[src/rtl/xc_sha3_idx_seq.sv]
// Sequential SHA3 lane-address generator: one request streams all 25 lane addresses.
// Optional XC_SHA3_IDX_CHAIN_EN lets the next request start in the last beat's cycle, removing the gap between sweeps.
module xc_sha3_idx_seq #(
  parameter int ADDR_W     = 32,
  parameter int LANE_SHIFT = 3
) (
  input  logic              g_clk,
  input  logic              g_reset,
  input  logic              req_valid,
  output logic              req_ready,
  input  logic [2:0]        req_mode,
  input  logic [ADDR_W-1:0] req_base,
  output logic              req_err,
  input  logic              abort,
  output logic              out_valid,
  input  logic              out_ready,
  output logic [ADDR_W-1:0] out_addr,
  output logic [2:0]        out_x,
  output logic [2:0]        out_y,
  output logic              out_last
);

`ifdef XC_SHA3_IDX_CHAIN_EN
  localparam bit CHAIN_EN = 1'b1;
`else
  localparam bit CHAIN_EN = 1'b0;
`endif

  typedef enum logic {IDLE, RUN} state_t;

  state_t            state_q, state_d;
  logic [2:0]        x_q, x_d, y_q, y_d, mode_q, mode_d;
  logic [ADDR_W-1:0] base_q, base_d, addr_q, addr_d;
  logic              last_q, last_d, err_q, err_d;
  logic [2:0]        nx, ny;
  logic              start, mode_legal;

  // Operands never exceed 24, so a short chain of conditional subtractions is enough.
  function automatic logic [4:0] mod5(input logic [4:0] v);
    logic [4:0] r;
    r = v;
    if (r >= 5'd20)      r = r - 5'd20;
    else if (r >= 5'd15) r = r - 5'd15;
    else if (r >= 5'd10) r = r - 5'd10;
    else if (r >= 5'd5)  r = r - 5'd5;
    return r;
  endfunction

  function automatic logic [4:0] lane_idx(input logic [2:0] mode, input logic [2:0] x,
                                          input logic [2:0] y);
    logic [4:0] x5, y5, row;
    x5  = {2'b00, x};
    y5  = {2'b00, y};
    row = y5 * 5'd5;
    case (mode)
      3'd1:    lane_idx = mod5(x5 + 5'd1) + row;
      3'd2:    lane_idx = mod5(x5 + 5'd2) + row;
      3'd3:    lane_idx = mod5(x5 + 5'd4) + row;
      3'd4:    lane_idx = y5 + mod5((x5 << 1) + y5 * 5'd3) * 5'd5;
      default: lane_idx = x5 + row;
    endcase
  endfunction

  function automatic logic [ADDR_W-1:0] lane_addr(input logic [2:0] mode,
                                                  input logic [ADDR_W-1:0] base,
                                                  input logic [2:0] x, input logic [2:0] y);
    return base + (ADDR_W'(lane_idx(mode, x, y)) << LANE_SHIFT);
  endfunction

  always_comb begin
    state_d    = state_q;
    x_d        = x_q;
    y_d        = y_q;
    mode_d     = mode_q;
    base_d     = base_q;
    addr_d     = addr_q;
    last_d     = last_q;
    err_d      = 1'b0;
    start      = 1'b0;
    mode_legal = (req_mode <= 3'd4);
    nx         = (x_q == 3'd4) ? 3'd0 : x_q + 3'd1;
    ny         = (x_q == 3'd4) ? y_q + 3'd1 : y_q;
    req_ready  = (state_q == IDLE) ||
                 (CHAIN_EN && (state_q == RUN) && last_q && out_ready && !abort);

    case (state_q)
      IDLE: begin
        if (req_valid) begin
          if (mode_legal) start = 1'b1;
          else            err_d = 1'b1;
        end
      end
      RUN: begin
        // Abort wins over the handshake, so the presented beat is dropped.
        if (abort) begin
          state_d = IDLE;
          last_d  = 1'b0;
        end else if (out_ready) begin
          if (last_q) begin
            state_d = IDLE;
            last_d  = 1'b0;
            if (req_ready && req_valid) begin
              if (mode_legal) start = 1'b1;
              else            err_d = 1'b1;
            end
          end else begin
            x_d    = nx;
            y_d    = ny;
            addr_d = lane_addr(mode_q, base_q, nx, ny);
            last_d = (nx == 3'd4) && (ny == 3'd4);
          end
        end
      end
      default: state_d = IDLE;
    endcase

    if (start) begin
      state_d = RUN;
      mode_d  = req_mode;
      base_d  = req_base;
      x_d     = 3'd0;
      y_d     = 3'd0;
      addr_d  = lane_addr(req_mode, req_base, 3'd0, 3'd0);
      last_d  = 1'b0;
    end
  end

  always_ff @(posedge g_clk or posedge g_reset) begin
    if (g_reset) begin
      state_q <= IDLE;
      x_q     <= 3'd0;
      y_q     <= 3'd0;
      mode_q  <= 3'd0;
      base_q  <= '0;
      addr_q  <= '0;
      last_q  <= 1'b0;
      err_q   <= 1'b0;
    end else begin
      state_q <= state_d;
      x_q     <= x_d;
      y_q     <= y_d;
      mode_q  <= mode_d;
      base_q  <= base_d;
      addr_q  <= addr_d;
      last_q  <= last_d;
      err_q   <= err_d;
    end
  end

  assign out_valid = (state_q == RUN);
  assign out_addr  = addr_q;
  assign out_x     = x_q;
  assign out_y     = y_q;
  assign out_last  = last_q;
  assign req_err   = err_q;

endmodule

[config.mk]
export PLATFORM = ihp-sg13g2
export DESIGN_NAME = xc_sha3_idx_seq
export DESIGN_NICKNAME = d
export VERILOG_FILES = /design/src/rtl/xc_sha3_idx_seq.sv
export SDC_FILE = /design/constraint.sdc
export NUM_CORES = 1
export LEC_CHECK = 0
export ABC_AREA = 1
export BUFFER_PORTS_ARGS = -buffer_cell sg13g2_buf_2
export CAP_MARGIN = 0
export CORE_ASPECT_RATIO = 1.75
export CORE_MARGIN = 25
export CORE_UTILIZATION = 40
export CTS_CLUSTER_DIAMETER = 40
export DETAILED_ROUTE_END_ITERATION = 10
export HOLD_SLACK_MARGIN = 0.08
export PLACE_DENSITY = 0.64
export SETUP_SLACK_MARGIN = 0.4
export SLEW_MARGIN = 15
export SYNTH_ARGS = -nofsm -noshare
export SYNTH_HDL_FRONTEND = slang
export SYNTH_SLANG_ARGS = --single-unit
export TNS_END_PERCENT = 10
[constraint.sdc]
create_clock -name g_clk -period 4.1 [get_ports g_clk]
set_input_delay 0.205 -clock g_clk [delete_from_list [all_inputs] [get_ports g_clk]]
set_output_delay 0.205 -clock g_clk [all_outputs]
set_load 0.02 [all_outputs]
==> results.yml <==
run_status:
  status: "complete, but fails checks"
  violations: "max-fanout violations, negative setup slack"
pwr:
  p_leak_nw: 751
  power_frac_seq_pct: 38.3
  switching_power_w: 0.00108
  powerDensity_nw_per_um2: 293
  pwr-share-comb_pct: 37.5
  switching_share_pct: 31.0
  pwr-share-clk_pct: 24.1
  p_total_w: 0.00349
  intPower_w: 0.00241
  vdd_ir_drop_max_mv: 7.57
sta:
  hold_viol: 0
  finClkSkew_ns: 0.0118
  fin_crit_ns: 4.21
  rsz0062_at_grt: "yes"
  final_max_slew_viol_count: 0
  slew_headroom_pct: 85.5
  final.period_utilization_pct: 103
  fmax_mhz: 238
  setup_slack_ns: -0.105
  drv_fanout: 1
  setup_viol: 11
  tightest_slew_ns: 0.363
grt:
  grt.overflow.total: 0
  track_usage_pct: 6.85
  grt_pass1_vias: 5229
  grt_pass1_wl_mm: 33.5
  grt_start_max_net_pins: 17
  antenna_found_initial: 0
clocking:
  cts.sinks: 76
  max-clock-path-buffers: 2
  h-tree-depth: 4
  path_clk_slew_ns: 0.03
  cts_tree: "built"
  clock_latency_ns: 0.30
  clockRootBuffer: "buf_8"
  cts_buffers: 17
yosys:
  synth_area_leader_cell: "dfrbpq_1"
  syn-num-nets: 785
  netlist_area_sq_um: 9380
  ys_top_cells_by_area: "dfrbpq_1, nand2_1, inv_1, nor2_1, o21ai_1"
  synth_ff_type: "dfrbpq_1"
  ys_ff_latch: 76
  syn_avg_cell_area_sq_um: 12.6
  synth.top_cell.area_share_pct: 39.7
  netlist_instances: 745
  ys_types: 30
  yosysWarnings: 1
  seq_area_frac_synth_pct: 39.7
placement:
  dp_hpwl_mm: 17.1
  gp_congestion: 0.522
  port_buffers: 81
  place_inst: 930
route:
  wire_per_inst_um: 21.9
  vias_per_cell: 5.57
  via_count: 5398
  wl_metal2_mm: 12.0
  wl_mm: 21.3
  wl_metal4_um: 761
  antenna_left: 0
  drcViolationCount: 0
  first_pass_iters: 4
  drtIter0Drc: 316
  dr_wl_metal3_mm: 8.48
worst_setup_path:
  startpoint: "out_x[2]"
  arrival_ns: 4.38
  critPathKind: "flop to flop"
  slowest_stage: "dfrbpq_2"
  endpoint: "out_addr[31]"
  reg2reg_from: "out_x[2]"
  rr_worst_depth: 41
  crit_path_end_kind: "flop"
  cp_data_required_time_ns: 4.27
  worstPathMaxFanout: 4
  cp_slowest_stage_delay_ns: 0.21
  rr_endpoint: "out_addr[31]"
  critPathLaunchType: "flop"
  rrSetupSlack_ns: -0.11
cells_and_area:
  area_growth_pct: 27.2
  final_common_cell: "buf_1"
  final_cell_mix: "buf_1, inv_1, nand2_1"
  drive_gt1_share_pct: 16.6
  n_antenna_cell: 0
  layoutNonFillerInstCount: 969
  fin_nets: 1007
min_path:
  holdCritPathClass: "primary input to flop"
  min_path_cells: 3
floorplan:
  dieArea_sq_um: 41900
  die_height_um: 253
  die_w_um: 166
  tap_cells: 0
  core_sq_um: 23100
  io_pins: 82
  rows: 53
  start_util_pct: 40.6
job:
  drv_cap: 0
[worst max-delay path, delay by kind of cell (launching register included)]
kind,cells,cell delay (ns)
xor gates and xnor gates,4,0.58
DFF,1,0.21
and+or+nand+nor,29,2.57
AOI/OAI and AO/OA,3,0.34
buffers and inverters,5,0.38
[routing by layer]
layer   track usage (%)  part of all wire (%)  up-vias
Metal2             18.6                    57     2397
Metal5                0                     0        -
Metal3             9.74                    40      107
Metal1                -                     -     2894
Metal4           0.0630                   3.6        0
[layout make-up]
cell class,count,area (sq um)
fillers,1435,11200
clock buffers,17,749
clock inverters,4,21.8
repair buffers,229,1940
multi-input cells,512,4750
inverters,131,738
flip-flops and latches,76,3730
[worst min path at each step]
| stage | endpoint | slack, ns | start |
|---|---|---|---|
| floorplan | base_q[16] | 0.29 | base_q[16] |
| global placement | out_addr[17] | 0.28 | out_addr[17] |
| detailed placement | out_addr[23] | 0.29 | out_addr[23] |
| CTS | base_q[17] | 0.08 | req_base[17] |
| global route | base_q[17] | 0.09 | req_base[17] |
| finish | base_q[17] | 0.1 | req_base[17] |
[flip-flops by register name, summed over array words and instances (netlist names)]
signal and cells:
req_err 1, mode_q 3, out_addr 32, out_x 3
out_y 3, out_valid 1, base_q 32, out_last 1
[logic make-up after synthesis]
family	count (synthesis)	synth area share, %
buffers and inverters	157	10.3
AO/OA/AOI/OAI	141	14.6
multiplexers	8	1.55
flip-flops	76	39.7
XOR/XNOR	25	3.87
AND/OR/NAND/NOR	338	30.0
[stage by stage]
stage / util, % / instance area (sq um) / setup TNS, ns / hold WS (ns) / worst slack [ns]
4_1_cts: 51.2 / 11800 / -0.370 / 0.0826 / -0.0837
3_5_place_dp: 46.9 / 10800 / -0.587 / 0.287 / -0.163
5_1_grt: 51.7 / 11900 / -7.35 / 0.0852 / -0.590
3_3_place_gp: 46.9 / 10800 / -0.135 / 0.284 / -0.0368
2_1_floorplan: - / 9380 / 0 / 0.289 / 0.0150
6_report: 51.7 / 11900 / -0.684 / 0.0974 / -0.105
[synth_stat cells, types with 5 or more instances]
master / number
inv_1: 127
nand2_1: 125
nor2_1: 77
dfrbpq_1: 76
o21ai_1: 57
nand3_1: 53
a21oi_1: 49
a22oi_1: 27
buf_1: 22
xnor2_1: 19
nor3_1: 18
nand2b_1: 13
nor2_2: 11
nand2_2: 10
nor2b_1: 9
mux2_1: 8
nand4_1: 7
xor2_1: 6
nor3_2: 5
[power by group through the flow]
stage | clock network [W] | logic [W] | registers, W
4_1_cts | 0.000854 | 0.00129 | 0.00134
2_1_floorplan | 0 | 0.000749 | 0.00141
6_report | 0.000843 | 0.00131 | 0.00134
3_5_place_dp | 0 | 0.00126 | 0.00135
3_3_place_gp | 0 | 0.00125 | 0.00135
5_1_grt | 0.000884 | 0.00147 | 0.00136
[timing repair]
item,4_1_cts,5_1_grt
setup buffers,2,5
endpoints found under the setup margin,16,23
pin swaps,10,11
gates cloned,0,0
hold buffers,11,0
hold endpoints to repair,11,0
resized for setup,8,17
(Power assumes the default switching activity.)
